`config.mk`:
```
export PLATFORM = ihp-sg13g2
export DESIGN_NAME = riscv_v_mask_ctrl
export DESIGN_NICKNAME = d
export VERILOG_FILES = /design/src/rtl/riscv_v_pkg.sv /design/src/rtl/riscv_v_mask_tail_gen.sv /design/src/rtl/riscv_v_mask_ctrl.sv
export SDC_FILE = /design/constraint.sdc
export NUM_CORES = 1
export LEC_CHECK = 0
export ABC_AREA = 1
export CORE_MARGIN = 17
export CORE_UTILIZATION = 30
export CTS_CLUSTER_DIAMETER = 50
export DETAILED_ROUTE_END_ITERATION = 6
export DONT_BUFFER_PORTS = 1
export HOLD_SLACK_MARGIN = 0.15
export PLACE_DENSITY = 0.57
export RECOVER_POWER = 100
export SYNTH_ARGS = -nofsm -noshare
export SYNTH_HDL_FRONTEND = slang
export SYNTH_HIERARCHICAL = 1
export SYNTH_SLANG_ARGS = --single-unit
```
`constraint.sdc`:
```
create_clock -name clk -period 1.3 [get_ports clk]
set_input_delay 0.26 -clock clk [delete_from_list [all_inputs] [get_ports clk]]
set_output_delay 0.26 -clock clk [all_outputs]
set_load 0.02 [all_outputs]
```
`src/rtl/riscv_v_pkg.sv`:
```
// Shared vector-unit types: mask-logical opcodes, mask sequencer states and ALU control decode.
package riscv_v_pkg;

  localparam int unsigned RISCV_V_NUM_ELEMENTS_REG = 128;

  typedef logic [RISCV_V_NUM_ELEMENTS_REG-1:0] riscv_v_mask_t;

  typedef enum logic [2:0] {
    MAND  = 3'd0,
    MNAND = 3'd1,
    MANDN = 3'd2,
    MXOR  = 3'd3,
    MOR   = 3'd4,
    MNOR  = 3'd5,
    MORN  = 3'd6,
    MXNOR = 3'd7
  } riscv_v_mask_op_e;

  typedef enum logic [2:0] {
    IDLE      = 3'd0,
    RD_SRC    = 3'd1,
    RD_VD     = 3'd2,
    EXEC      = 3'd3,
    WB        = 3'd4,
    DONE_SKIP = 3'd5
  } riscv_v_mask_ctrl_state_e;

  typedef struct packed {
    logic is_and;
    logic is_or;
    logic is_xor;
    logic negate_srca;
    logic negate_result;
  } riscv_v_mask_alu_ctrl_t;

  // Opcode to mask ALU control word; srca is vs1, srcb is vs2.
  function automatic riscv_v_mask_alu_ctrl_t riscv_v_mask_decode(input riscv_v_mask_op_e op);
    riscv_v_mask_alu_ctrl_t c;
    c = '0;
    case (op)
      MAND:    c.is_and = 1'b1;
      MNAND:   begin c.is_and = 1'b1; c.negate_result = 1'b1; end
      MANDN:   begin c.is_and = 1'b1; c.negate_srca   = 1'b1; end
      MXOR:    c.is_xor = 1'b1;
      MOR:     c.is_or  = 1'b1;
      MNOR:    begin c.is_or  = 1'b1; c.negate_result = 1'b1; end
      MORN:    begin c.is_or  = 1'b1; c.negate_srca   = 1'b1; end
      MXNOR:   begin c.is_xor = 1'b1; c.negate_result = 1'b1; end
      default: c = '0;
    endcase
    return c;
  endfunction

endpackage

```
`src/rtl/riscv_v_mask_tail_gen.sv`:
```
// Body-mask generator: bit i is set when element i lies below the active vector length.
module riscv_v_mask_tail_gen
  import riscv_v_pkg::*;
#(
  parameter int unsigned NUM_ELEM = RISCV_V_NUM_ELEMENTS_REG,
  parameter int unsigned VL_W     = $clog2(NUM_ELEM) + 1
) (
  input  logic [VL_W-1:0]     vl,
  output logic [NUM_ELEM-1:0] body_mask_c
);

  always_comb begin
    body_mask_c = '0;
    for (int unsigned i = 0; i < NUM_ELEM; i++) begin
      body_mask_c[i] = (i < 32'(vl));
    end
  end

endmodule

```
`src/rtl/riscv_v_mask_ctrl.sv`:
```
// Sequencer for vector mask-logical instructions: VRF read, mask ALU drive, vl tail merge, writeback.
// Define RISCV_V_MASK_TAIL_UNDISTURBED_EN to read old vd and keep tail bits; otherwise tail bits are written 1.
module riscv_v_mask_ctrl
  import riscv_v_pkg::*;
#(
  parameter int unsigned NUM_ELEM = RISCV_V_NUM_ELEMENTS_REG,
  parameter int unsigned VL_W     = $clog2(NUM_ELEM) + 1
) (
  input  logic                clk,
  input  logic                rst,
  input  logic                issue_valid,
  output logic                issue_ready,
  input  riscv_v_mask_op_e    issue_op,
  input  logic [4:0]          issue_vd,
  input  logic [4:0]          issue_vs1,
  input  logic [4:0]          issue_vs2,
  input  logic [VL_W-1:0]     issue_vl,
  output logic                rd_req,
  output logic [4:0]          rd_addr_a,
  output logic [4:0]          rd_addr_b,
  input  logic                rd_valid,
  input  logic [NUM_ELEM-1:0] rd_data_a,
  input  logic [NUM_ELEM-1:0] rd_data_b,
  output logic                alu_is_mask,
  output logic                alu_is_and,
  output logic                alu_is_or,
  output logic                alu_is_xor,
  output logic                alu_negate_srca,
  output logic                alu_negate_result,
  output logic [NUM_ELEM-1:0] alu_srca,
  output logic [NUM_ELEM-1:0] alu_srcb,
  input  logic [NUM_ELEM-1:0] alu_result,
  output logic                wb_valid,
  input  logic                wb_ready,
  output logic [4:0]          wb_addr,
  output logic [NUM_ELEM-1:0] wb_data,
  output logic                done
);

  localparam logic [VL_W-1:0] VL_MAX = VL_W'(NUM_ELEM);

  riscv_v_mask_ctrl_state_e state;
  riscv_v_mask_op_e         op_q;
  logic [VL_W-1:0]          vl_q;
  riscv_v_mask_alu_ctrl_t   dec;
  logic [NUM_ELEM-1:0]      body_mask;
  logic [NUM_ELEM-1:0]      tail_val;
  logic [NUM_ELEM-1:0]      merged;

`ifdef RISCV_V_MASK_TAIL_UNDISTURBED_EN
  logic [NUM_ELEM-1:0] src_a_q;
  logic [NUM_ELEM-1:0] src_b_q;
  logic [NUM_ELEM-1:0] old_vd_q;
  assign tail_val = old_vd_q;
`else
  assign tail_val = '1;
`endif

  riscv_v_mask_tail_gen #(
    .NUM_ELEM (NUM_ELEM),
    .VL_W     (VL_W)
  ) u_tail_gen (
    .vl          (vl_q),
    .body_mask_c (body_mask)
  );

  assign dec    = riscv_v_mask_decode(op_q);
  assign merged = (alu_result & body_mask) | (tail_val & ~body_mask);

  always_ff @(posedge clk) begin
    if (rst) begin
      state             <= IDLE;
      issue_ready       <= 1'b1;
      op_q              <= MAND;
      vl_q              <= '0;
      rd_req            <= 1'b0;
      rd_addr_a         <= '0;
      rd_addr_b         <= '0;
      alu_is_mask       <= 1'b0;
      alu_is_and        <= 1'b0;
      alu_is_or         <= 1'b0;
      alu_is_xor        <= 1'b0;
      alu_negate_srca   <= 1'b0;
      alu_negate_result <= 1'b0;
      alu_srca          <= '0;
      alu_srcb          <= '0;
      wb_valid          <= 1'b0;
      wb_addr           <= '0;
      wb_data           <= '0;
      done              <= 1'b0;
`ifdef RISCV_V_MASK_TAIL_UNDISTURBED_EN
      src_a_q           <= '0;
      src_b_q           <= '0;
      old_vd_q          <= '0;
`endif
    end else begin
      done <= 1'b0;
      case (state)
        IDLE: begin
          if (issue_valid && issue_ready) begin
            op_q        <= issue_op;
            wb_addr     <= issue_vd;
            vl_q        <= (issue_vl > VL_MAX) ? VL_MAX : issue_vl;
            issue_ready <= 1'b0;
            if (issue_vl == '0) begin
              state <= DONE_SKIP;
              done  <= 1'b1;
            end else begin
              state     <= RD_SRC;
              rd_req    <= 1'b1;
              rd_addr_a <= issue_vs1;
              rd_addr_b <= issue_vs2;
            end
          end
        end
        RD_SRC: begin
          if (rd_valid) begin
`ifdef RISCV_V_MASK_TAIL_UNDISTURBED_EN
            src_a_q   <= rd_data_a;
            src_b_q   <= rd_data_b;
            rd_addr_a <= wb_addr;
            rd_addr_b <= wb_addr;
            state     <= RD_VD;
`else
            rd_req      <= 1'b0;
            alu_srca    <= rd_data_a;
            alu_srcb    <= rd_data_b;
            alu_is_mask <= 1'b1;
            {alu_is_and, alu_is_or, alu_is_xor, alu_negate_srca, alu_negate_result} <= dec;
            state       <= EXEC;
`endif
          end
        end
`ifdef RISCV_V_MASK_TAIL_UNDISTURBED_EN
        RD_VD: begin
          if (rd_valid) begin
            old_vd_q    <= rd_data_a;
            rd_req      <= 1'b0;
            alu_srca    <= src_a_q;
            alu_srcb    <= src_b_q;
            alu_is_mask <= 1'b1;
            {alu_is_and, alu_is_or, alu_is_xor, alu_negate_srca, alu_negate_result} <= dec;
            state       <= EXEC;
          end
        end
`endif
        // ALU output is valid this cycle; capture the tail-merged result and release the ALU.
        EXEC: begin
          wb_data     <= merged;
          wb_valid    <= 1'b1;
          alu_is_mask <= 1'b0;
          {alu_is_and, alu_is_or, alu_is_xor, alu_negate_srca, alu_negate_result} <= 5'b0;
          alu_srca    <= '0;
          alu_srcb    <= '0;
          state       <= WB;
        end
        WB: begin
          if (wb_ready) begin
            wb_valid    <= 1'b0;
            done        <= 1'b1;
            issue_ready <= 1'b1;
            state       <= IDLE;
          end
        end
        DONE_SKIP: begin
          issue_ready <= 1'b1;
          state       <= IDLE;
        end
        default: begin
          issue_ready <= 1'b1;
          state       <= IDLE;
        end
      endcase
    end
  end

endmodule

```
-- Yosys cells after proc, flatten, opt, wreduce, memory -nomap -nowiden
Index checks and enable logic that the tools add are counted.
- output and inout bits: 409
- flip-flop bits (word level): 423
- bits of input ports: 415
- equal/unequal tests: 14
- multiplexer cells: 40
- bitwise gates (word level): 5
- reductions and logical operators: 20
- order comparisons: 129
- operator list (kind ; count):
    < comparator 7 x 8 -> 1 bit (first input constant) ; 64
    one-hot mux 128 bit (2 select lines) ; 2
    < comparator 6 x 8 -> 1 bit (first input constant) ; 32
    2-to-1 mux 128 bit ; 2
    bitwise AND 128 bit ; 1
    < comparator 5 x 8 -> 1 bit (first input constant) ; 16
    inverter 128 bit ; 1
    OR 128 bit ; 1
    < comparator 4 x 8 -> 1 bit (first input constant) ; 8
    < comparator 3 x 8 -> 1 bit (first input constant) ; 4
    2-to-1 mux 1 bit ; 20
    one-hot mux 1 bit (2 select lines) ; 9
    < comparator 1 x 8 -> 1 bit (first input constant) ; 2
    < comparator 2 x 8 -> 1 bit (first input constant) ; 2
    == test 3 bit (second input constant) ; 5
    2-to-1 mux 3 bit ; 4
    one-hot mux 3 bit (4 select lines) ; 1
    == test 3 x 2 -> 1 bit (second input constant) ; 3
    AND reduction 3 bit ; 3
    OR reduction 3 bit ; 3
    > comparator 8 bit (second input constant) ; 1
    logical NOT 8 bit ; 1
    2-to-1 mux 8 bit ; 1
    != test 2 bit (second input constant) ; 4
    other kinds (9) ; 18

-- Longest topological paths before layout
Gate-level depths: netlist (run 1).
- depth in word-level cells: 5
- depth in mapped cells: 9

-- By module
The synthesis (run 1) kept the hierarchy.
- modules (own cells, without submodules) (module ; area an instance (µm²) ; cells an instance ; instances):
    riscv_v_mask_ctrl ; 36721.6 ; 2026 ; 1
    riscv_v_mask_tail_gen ; 2035.8 ; 242 ; 1

-- Worst setup path before layout (run 1)
OpenSTA, ideal clock, no wires.
- kind: reg-to-reg
- from: reg vl_q[5]
- to: reg wb_data[118]
- period minus slack after synthesis: 0.975 ns
- cell stages (with the launch flop): 9
- setup slack: 0.325 ns
- library setup time: 0.121 ns
- data arrival time: 0.855 ns
- buffers on the path: 1
- path through: dfrbpq_1 a21oi_2 inv_2 nand2_2 buf_2 a21oi_1 inv_1 nor3_1 nor2_1
- cells in the longest elaborated chain, start to end: 3
- ends and longest elaborated chain (what ; RTL line ; RTL):
    start: declaration ; riscv_v_mask_ctrl.sv:44 ; logic [VL_W-1:0] vl_q;
    start signal: assignment ; riscv_v_mask_ctrl.sv:103 ; vl_q <= (issue_vl > VL_MAX) ? VL_MAX : issue_vl;
    < comparator 7 x 8 -> 1 bit * ; riscv_v_mask_tail_gen.sv:15 ; body_mask_c[i] = (i < 32'(vl));
    net body_mask[118] ; riscv_v_mask_ctrl.sv:46 ; logic [NUM_ELEM-1:0] body_mask;
    bitwise AND 128 bit or inverter 128 bit (tied branches) ; riscv_v_mask_ctrl.sv:68 ; assign merged = (alu_result & body_mask) | (tail_val & ~body_mask);
    OR 128 bit * ; riscv_v_mask_ctrl.sv:68 ;
    end signal: assignment ; riscv_v_mask_ctrl.sv:149 ; wb_data <= merged;
    end: declaration ; riscv_v_mask_ctrl.sv:36 ; output logic [NUM_ELEM-1:0] wb_data,
The timed path passes the listed nets; every way through them passes the cells marked *.
A chain may end at the register's enable or synchronous reset.

-- Worst setup path in the final report (run 1)
- from: reg state[0]
- to: reg state[1]
- cells in the longest elaborated chain, start to end: 3
- ends and longest elaborated chain (what ; RTL line ; RTL):
    start: declaration ; riscv_v_mask_ctrl.sv:42 ; riscv_v_mask_ctrl_state_e state;
    start signal: assignment ; riscv_v_mask_ctrl.sv:72 ; state <= IDLE;
    start signal: assignment ; riscv_v_mask_ctrl.sv:106 ; state <= DONE_SKIP;
    start signal: assignment ; riscv_v_mask_ctrl.sv:109 ; state <= RD_SRC;
    == test 3 x 1 -> 1 bit, or another cell as far along ; riscv_v_mask_ctrl.sv:98 ; case (state)
    != test 2 bit (no source line) ; -- ;
    AND reduction 3 bit (no source line) ; -- ;
Parallel ways exist; a longest one is shown, timed or not.

==> results of run 1 <==
-- power by group --
part / switching (uW) / internal (uW)
clock network: 5690 / 15300
registers: 1340 / 19200
logic: 3490 / 2510
total: 10500 / 37000
-- path summary, 6_finish.rpt --
path / startpoint / endpoint / slack, ps / depth (start not counted)
max: state[0] / state[1] / 50 / 6
min: rst / alu_srcb[74] / -7 / 1
max reg2reg: state[0] / state[1] / 50 / 6
min reg2reg: op_q[2] / alu_is_or / 290 / 2
-- cell type report --
type / instances / area share
multi-input cells: 1498 / 0.2532
flip-flops and latches: 423 / 0.3800
clock buffers: 146 / 0.1138
inverters: 188 / 0.01939
tie cells: 423 / 0.05628
clock inverters: 28 / 0.004025
repair buffers: 687 / 0.1733
-- metal layers --
metal	wire length, um	vias to the layer above
Metal2	57480	8613
Metal5	79	-
Metal1	-	9370
Metal4	3407	10
Metal3	57120	434
-- cells by family after synthesis --
group / after synthesis
simple gates: 1000
compound gates: 498
flops: 423
buf+inv: 346
other cells: 1
-- worst register-to-register path, stage delays in order (launching register included) --
cell and delay, ps:
dfrbpq_1 180, buf_1 110, nand3_1 120, buf_4 120, buf_1 150, nor2_1 80, dlygate4sd3_1 380
-- repair_timing --
item / 4_1_cts / 5_1_grt
endpoints found under the setup margin: 15 / 212
pin swaps: 0 / 5
resized for setup: 3 / 39
setup buffers: 0 / 12
endpoints found under the hold margin: 420 / 59
gates cloned: 0 / 0
hold buffers: 412 / 1
-- metrics by stage --
| step | worst slack [ps] | util | hold slack [ps] | power (uW) |
|---|---|---|---|---|
| finish | 51.25 | 0.4276 | -7.111 | 47560 |
| global route | -12.67 | 0.4276 | -9.354 | 49010 |
| CTS | 4.816 | 0.4282 | -23.92 | 47660 |
| detailed placement | -126.3 | 0.3250 | 291.5 | 25770 |
| global placement | -5.878 | 0.3248 | 289.9 | 25740 |
| floorplan | 324.5 | - | 277.9 | 24340 |
-- placed cells by master, fill, tap and decap left out --
cell / count
nand2_1: 471
tiehi: 423
dfrbpq_1: 421
dlygate4sd3_1: 413
inv_1: 188
nand2_2: 183
a21oi_2: 175
buf_1: 168
a21oi_1: 167
nor2_1: 163
o21ai_1: 156
buf_16: 128
nor3_1: 125
buf_2: 60
buf_8: 46
nor2b_1: 20
buf_4: 18
inv_2: 16
nor2_2: 15
inv_4: 11
nand3_1: 10
nor3_2: 7
nand2b_1: 3
dfrbpq_2: 2
inv_8: 1
nand2b_2: 1
nand3b_1: 1
and2_1: 1
-- flip-flops by register name, indices dropped and copies added, names as in the netlist, 5 cells and up --
signal / flops
wb_data: 128
vl_q: 8
rd_addr_b: 5
alu_srcb: 128
alu_srca: 128
wb_addr: 5
rd_addr_a: 5
==> results.md, run 1 <==
- Largest family of logic cells by synthesized area: simple AND/OR/NAND/NOR gates
- TritonCTS buffer count: 99
- Final Slew Violations: 0
- CTS Root Cell: buf_16
- Tap cells: 0
- Grt Metal4 use: 0.003759
- # IOs: 824
- Register area: 0.02073 mm^2
- Startpoint types: flop
- Initial drt markers: 1134
- RSZ-0062 raised after global routing: yes
- Commonest cells in the netlist: 443 x nand2_1, 423 x dfrbpq_1, 211 x nand2_2
- Most used cell, CP: buf_1
- Post-detail-place hpwl: 91540 um
- Vias in the first global route: 19040
- CP cell instances: buf_1, nand3_1, buf_4, buf_1, nor2_1, dlygate4sd3_1
- Failing checks: hold timing, fanout limit
- CTS clk-pin slew, worst paths: 20 ps
- Synth Register Bits: 423
- Yosys warns: 4
- Core area: 0.1276 mm^2
- Finished Layout Cells: 3393
- Setup violators final: 0
- Critical path class: flop to flop
- Ant diodes: 0
- Final hold violation count: 1
- WL/cell: 34.80 um
- Vias per cell: 5.431
- Share of cells above drive strength 1: 0.1954
- XOR/XNOR share of the synthesized area: 0
- Max Freq: 800.8 MHz
- P&R area growth vs syn: 40.73%
- Busiest grt layer: Metal2
- Final #Nets: 3735
- Worst hold-check path type: primary input to flop
- Vias: 18430
- Max-fanout violation count: 1
- ANT nets after route: 0
- Post-synth top area share: 0.5347
- Final RePlAce weighted congestion: 0.6441
- Leak Pwr: 5.005 uW
- CTS tree: done
- Max-cap viol count: 0
- Synth area leaders: dfrbpq_1 53%, nand2_1 8.3%, a21oi_2 7.5%, nand2_2 5.9%, o21ai_1 3.7%
- Worst path bufs/invs: 4
- Top_reg_cell synth: dfrbpq_1
- GRT Overall Usage: 0.09609
- H-tree Lvls: 4
- DP Area: 0.04146 mm^2
- Part of the cycle the worst path needs: 0.9606
- Simple-gate share of the synthesized area: 0.2165
- Row cnt: 94
- Compound-Gate Fraction of Synth Area: 0.1448
- Critical path arrival: 1470 ps
- Placed Cells: 2794
- Initial antenna violation count: 2
- CP max FO: 6
- Clock sinks: 423
- Full die area: 0.1548 mm^2
- Grt ovf: 0
- Hold Worst Slack: -7.111 ps
- Post-Layout Inst Area: 0.05454 mm^2
- Kind of end point of the critical path: flop
- CP max stage cell: dlygate4sd3_1
- Die H: 393.4 um
- DRT Wirelength: 118100 um
- Worst-Skew Late Latency: 340 ps
- CP required: 1520 ps
- Worst-Margin Slew: 276.9 ps
- First-pass GRT wire length: 163800 um
- Final period demand of the worst path: 1249 ps
- Metal3 Resource Use GR: 0.1678
- Register area share after synthesis: 0.5347
- Yosys cell types: 26
- Number of cells produced by synthesis: 2268
- Peak supply drop: 21.00 mV
- Mapped cell area: 0.03876 mm^2
- Die Wd: 393.4 um
- Mux share of post-synthesis cell area: 0
- Largest net degree at the start of global routing: 277
- IO buf count: 0
- Avg Cell Area, Syn: 17.09 um^2
- Initial Util: 0.3038
- Status: finished, violations left
- Grt Metal2 use: 0.2172
- Yosys top cell by area: dfrbpq_1
- Multi-input logic area: 0.01381 mm^2
- CTS Buffer Depth: 3
- Power per Cell Area: 872.0 mW/mm^2
- Slowest stage delay, CP: 380 ps
- Total negative slack: 0 ps
- Layout fillers: 7554
- Top-count cell post-synth: nand2_1
- Family with the most delay on the worst path: buffers and inverters
- Pre-antenna DRT Iters: 5
- Worst slew margin: 0.8896
- Drt drc: 0
- Clock Skew: 17.11 ps
Note: power is estimated with default switching activity, not from simulation.
==> inputs of run 2 (changes only) <==
--- a/config.mk
+++ b/config.mk
@@ -12,8 +12,7 @@
 export DETAILED_ROUTE_END_ITERATION = 6
 export DONT_BUFFER_PORTS = 1
 export HOLD_SLACK_MARGIN = 0.15
-export PLACE_DENSITY = 0.57
-export RECOVER_POWER = 100
+export PLACE_DENSITY = 0.53
 export SYNTH_ARGS = -nofsm -noshare
 export SYNTH_HDL_FRONTEND = slang
 export SYNTH_HIERARCHICAL = 1
==> results.md, run 2 (synthesized netlist as in run 1, its figures left out) <==
- Row cnt: 94 (unchanged)
- Kind of end point of the critical path: flop
- Peak supply drop: 35.25 mV (+68%)
- Most used cell, CP: buf_16
- Part of the cycle the worst path needs: 1.025 (+0.06461)
- Vias in the first global route: 19140 (+0.56%)
- CP required: 1520 ps (about the same)
- Startpoint types: primary input
- Pre-antenna DRT Iters: 5 (unchanged)
- Tap cells: 0 (unchanged)
- Max-fanout violation count: 3 (+2)
- Initial Util: 0.3038 (unchanged)
- Most frequent cells in the layout: 423 x tiehi, 423 x dlygate4sd3_1, 413 x dfrbpq_1, 400 x nand2_1, 254 x nand2_2
- Post-Layout Inst Area: 0.05562 mm^2 (+2.0%)
- DRT Wirelength: 119400 um (+1.1%)
- Die H: 393.4 um (unchanged)
- H-tree Lvls: 4 (unchanged)
- ANT nets after route: 0 (unchanged)
- Max Freq: 750.3 MHz (-6.3%)
- Routed Metal3 length: 57020 um (-0.17%)
- Critical path class: primary input to flop
- Grt ovf: 0 (unchanged)
- Worst-Skew Late Latency: 360 ps (+20 ps)
- Finished Layout Cells: 3418 (+0.74%)
- CTS clk-pin slew, worst paths: 20 ps (about the same)
- Core area: 0.1276 mm^2 (unchanged)
- Largest net degree at the start of global routing: 277 (unchanged)
- Initial drt markers: 1076 (-5.1%)
- CP max FO: 195 (+189)
- Final RePlAce weighted congestion: 0.6523 (+1.3%)
- Core Util, Final: 0.4360 (+0.008463)
- Vias: 18750 (+1.7%)
- Die Wd: 393.4 um (unchanged)
- Final hold violation count: 0 (-1)
- Leak Pwr: 4.957 uW (-0.96%)
- CTS Root Cell: buf_16
- Critical path arrival: 1550 ps (+80 ps)
- Wire length on Metal4: 3394 um (-0.38%)
- Clock Skew: 42.37 ps (+25.26 ps)
- Family with the most delay on the worst path: buffers and inverters
- Reg2Reg Depth: 15 (+9)
- IO buf count: 0 (unchanged)
- Status: finished, violations left
- Hold Worst Slack: 63.61 ps (+70.72 ps)
- First-pass GRT wire length: 164800 um (+0.65%)
- P&R area growth vs syn: 43.52%
- Number of cells on the critical path: 4 (-2)
- Metal2 wire length: 58920 um (+2.5%)
- CTS tree: done
- Slowest stage delay, CP: 790 ps (+410 ps)
- Reg2reg start: state[0]
- Worst setup margin: -32.74 ps (-83.99 ps)
- CTS Buffer Depth: 3 (unchanged)
- Setup crit start: rst
- Final Slew Violations: 0 (unchanged)
- Post-detail-place hpwl: 91910 um (+0.40%)
- Power per Cell Area: 804.4 mW/mm^2 (-7.7%)
- GRT Overall Usage: 0.09586 (-0.0002357)
- CP max stage cell: dlygate4sd3_1
- Worst slew margin: 0.7484 (-0.1412)
- Biggest regs: alu_srca (128), alu_srcb (128), wb_data (128)
- Worst hold-check path type: primary input to flop
- Max-cap viol count: 0 (unchanged)
- Hold-critical path depth: 1 (unchanged)
- Clock sinks: 423 (unchanged)
- TritonCTS buffer count: 94 (-5.1%)
- CP endpoint: alu_srca[34]
- Ant diodes: 0 (unchanged)
- Top Metal Used: Metal5
- RSZ-0062 raised after global routing: yes
- RR Endpoint: issue_ready
- Final #Nets: 3780 (+1.2%)
- Failing checks: fanout limit, setup timing
- Worst path bufs/invs: 3 (-1)
- Full die area: 0.1548 mm^2 (unchanged)
- Drt drc: 0 (unchanged)
- Worst-Margin Slew: 631.0 ps (+354.0 ps)
- Initial antenna violation count: 1 (-1)
- # IOs: 824 (unchanged)
- DP Area: 0.04172 mm^2 (+0.63%)
- Setup violators final: 27 (+27)
- CP cell instances: buf_16, dlygate4sd3_1, buf_16, a21oi_1
- Vias per cell: 5.485 (+1.0%)
- WL/cell: 34.94 um (+0.40%)
- Placed Cells: 2800 (+0.21%)
- Final period demand of the worst path: 1333 ps (+83.99 ps)
- Share of cells above drive strength 1: 0.2475 (+0.05211)
- R2R setup slack: 10 ps (-40 ps)
-- run 2: changes by cell type in the layout (fill, tap and decap cells not counted), sizes merged --
cell	change
dlygate4sd3	+10
inv	+8
buf	+7
-- run 2: layer usage --
metal,track usage,vias to the layer above
Metal2,0.2210,8793
Metal1,-,9458
Metal3,0.1653,486
Metal5,0,-
Metal4,0.002055,11
-- run 2: what timing repair did --
action                     CTS  global route
resized for setup           12           241
setup buffers                2            47
hold buffers               413            12
pin swaps                    1            33
hold endpoints to repair   420            87
setup endpoints to repair   51           333
-- run 2: area by class of cell --
type	instances	area (um^2)
Fill cell	7482	71950
Timing Repair Buffer	737	11290
Inverter	188	1107
Sequential cell	423	20740
Clock buffer	113	4821
Clock inverter	36	295.7
Tie cell	423	3070
Multi-Input combinational cell	1498	14300
-- run 2: report_power, final --
part           total, uW  internal [uW]  switching (uW)
registers          20500          19200            1320
clock network      17100          12000            5100
logic               7110           3310            3810
-- run 2: how the worst min path moves through the flow --
stage,end,from
after floorplan,alu_is_or,op_q[2]
after global placement,alu_is_or,op_q[2]
after detailed placement,alu_is_or,op_q[2]
after CTS,alu_srca[40],rst
after global routing,alu_is_mask,rd_valid
final,alu_srca[15],rst
-- run 2: stage by stage --
step,TNS (ps),setup WS [ps],power [uW]
detailed placement,-868.5,-67.97,25740
floorplan,0,324.5,24340
CTS,-3.895,-2.226,43790
finish,-147.0,-32.74,44750
global route,-13630,-120.0,46310
global placement,0,26.06,25670
==> inputs of run 3 (changes only) <==
--- a/config.mk
+++ b/config.mk
@@ -17,3 +17,4 @@
 export SYNTH_HDL_FRONTEND = slang
 export SYNTH_HIERARCHICAL = 1
 export SYNTH_SLANG_ARGS = --single-unit
+export TNS_END_PERCENT = 5
==> results.md, run 3 (synthesized netlist as in run 1, its figures left out) <==
- Combinational Power Share: 0.157 (-0.002)
- Biggest regs: alu_srca (128), alu_srcb (128), wb_data (128)
- Die Wd: 393.4 um (unchanged)
- Total negative slack: -187.8 ps (-40.80 ps)
- Final Slew Violations: 0 (unchanged)
- Routed Metal3 length: 56830 um (-0.34%)
- H-tree Lvls: 4 (unchanged)
- Finished Layout Cells: 3410 (-0.23%)
- Largest net degree at the start of global routing: 277 (unchanged)
- Share of cells above drive strength 1: 0.2455 (-0.002059)
- Most frequent cells in the layout: 423 x tiehi, 423 x dlygate4sd3_1, 413 x dfrbpq_1, 402 x nand2_1, 252 x nand2_2
- Clock sinks: 423 (unchanged)
- Sw Ratio: 0.2285 (about the same)
- Post-Place Worst Slack: -67.97 ps (unchanged)
- Part of the cycle the worst path needs: 1.030 (+0.004478)
- GRT Overall Usage: 0.09586 (unchanged)
- Post-detail-place hpwl: 91910 um (unchanged)
- First-pass GRT wire length: 164800 um (unchanged)
- # IOs: 824 (unchanged)
- Max-fanout violation count: 3 (unchanged)
- Clock power share: 0.383 (about the same)
- IO buf count: 0 (unchanged)
- Final period demand of the worst path: 1339 ps (+5.821 ps)
- Kind of end point of the critical path: flop
- Critical path class: primary input to flop
- P&R area growth vs syn: 42.88%
- Worst-Margin Slew: 632.7 ps (+1.743 ps)
- Setup violators final: 33 (+22%)
- Core Util, Final: 0.4341 (-0.001949)
- Worst setup margin: -38.57 ps (-5.821 ps)
- Drt drc: 0 (unchanged)
- Vias: 18710 (-0.22%)
- CTS Root Cell: buf_16
- Initial Util: 0.3038 (unchanged)
- Family with the most delay on the worst path: buffers and inverters
- Peak supply drop: 35.28 mV (about the same)
- Initial drt markers: 1127 (+4.7%)
- Final hold violation count: 0 (unchanged)
- Max Freq: 747.1 MHz (-0.43%)
- Worst path bufs/invs: 3 (unchanged)
- CTS tree: done
- RSZ-0062 raised after global routing: yes
- Ant diodes: 0 (unchanged)
- DRT Wirelength: 119300 um (-0.10%)
- CP max stage cell: dlygate4sd3_1
- Placed Cells: 2800 (unchanged)
- Core area: 0.1276 mm^2 (unchanged)
- Layout fillers: 7516 (+0.45%)
- Die H: 393.4 um (unchanged)
- Wire length on Metal4: 3275 um (-3.5%)
- Worst-Skew Late Latency: 360 ps (about the same)
- Multi-input logic area: 0.01427 mm^2 (-0.23%)
- Slowest stage delay, CP: 790 ps (about the same)
- NetSw: 10200 uW (-0.32%)
- Seq pwr share: 0.460 (about the same)
- Worst slew margin: 0.7477 (about the same)
- Failing checks: fanout limit, setup timing
- Full die area: 0.1548 mm^2 (unchanged)
- TritonCTS buffer count: 94 (unchanged)
- Critical path arrival: 1560 ps (about the same)
- CTS clk-pin slew, worst paths: 20 ps (about the same)
- WL/cell: 34.99 um (+0.13%)
- Final RePlAce weighted congestion: 0.6523 (unchanged)
- Vias in the first global route: 19140 (unchanged)
- Metal2 wire length: 59110 um (+0.33%)
- Pre-antenna DRT Iters: 5 (unchanged)
- Most used cell, CP: buf_16
- Final #Nets: 3772 (-0.21%)
- Max-cap viol count: 0 (unchanged)
- Startpoint types: primary input
- CP max FO: 195 (unchanged)
- CP cell instances: buf_16, dlygate4sd3_1, buf_16, a21oi_1
- Cell Int Power: 34430 uW (-0.25%)
- ANT nets after route: 0 (unchanged)
- Vias per cell: 5.486 (about the same)
- Status: finished, violations left
- Grt ovf: 0 (unchanged)
- Register area: 0.02074 mm^2 (unchanged)
- Tap cells: 0 (unchanged)
- CTS Buffer Depth: 3 (unchanged)
- Row cnt: 94 (unchanged)
- Initial antenna violation count: 1 (unchanged)
- Clock Skew: 48.06 ps (+5.692 ps)
- Power per Cell Area: 805.9 mW/mm^2 (+0.18%)
- Leak Pwr: 4.963 uW (+0.13%)
- CP required: 1520 ps (about the same)
- Worst hold-check path type: primary input to flop
==> run 3: cell count changes in the layout (fill, tap and decap cells not counted), moves of 3 or more <==
cell and change:
buf_1 -7, buf_16 -3, buf_2 +3, buf_4 +3
buf_8 -4, nor2_1 +3, nor2_2 -3
==> run 3: final timing paths <==
path | cells after the start | end | slack [ps] | from
worst max-delay path | 4 | alu_srca[34] | -40 | rst
worst min-delay path | 1 | alu_srca[15] | 60 | rst
worst max register to register | 15 | issue_ready | 20 | state[0]
worst min register to register | 2 | alu_is_or | 310 | op_q[2]
==> run 3: cell type report <==
class                           count  share of cell area
Multi-Input combinational cell   1498              0.2577
Clock inverter                     36            0.005341
Tie cell                          423             0.05544
Inverter                          188             0.01989
Clock buffer                      113             0.08706
Timing Repair Buffer              729              0.2000
Sequential cell                   423              0.3745
==> run 3: power by group through the flow <==
stage | combinational [uW] | sequential [uW] | clock, uW
2_1_floorplan | 4110 | 20200 | 0
4_1_cts | 6010 | 20500 | 17200
3_3_place_gp | 5010 | 20700 | 0
3_5_place_dp | 5070 | 20700 | 0
5_1_grt | 7640 | 20600 | 17900
6_report | 6980 | 20500 | 17100
==> run 3: stage by stage <==
stage          total power [uW]  hold WS, ps  area [um^2]
2_1_floorplan             24340        277.9        41820
3_3_place_gp              25670        306.3        41690
3_5_place_dp              25740        308.4        41720
4_1_cts                   43790       -25.67        53620
5_1_grt                   46190        1.929        55380
6_report                  44630        60.78        55380
==> run 3: repair_timing <==
item,CTS,global route
resized for setup,11,220
pin swaps,1,30
hold endpoints to repair,420,87
hold buffers,413,12
setup buffers,2,38
gates cloned,0,0
endpoints found under the setup margin,51,333
==> run 3: layer usage <==
layer,up-vias,share of wire,GRT usage
Metal3,470,0.48,0.1653
Metal4,10,0.027,0.002055
Metal5,-,0.00072,0
Metal2,8787,0.50,0.2210
Metal1,9439,-,-
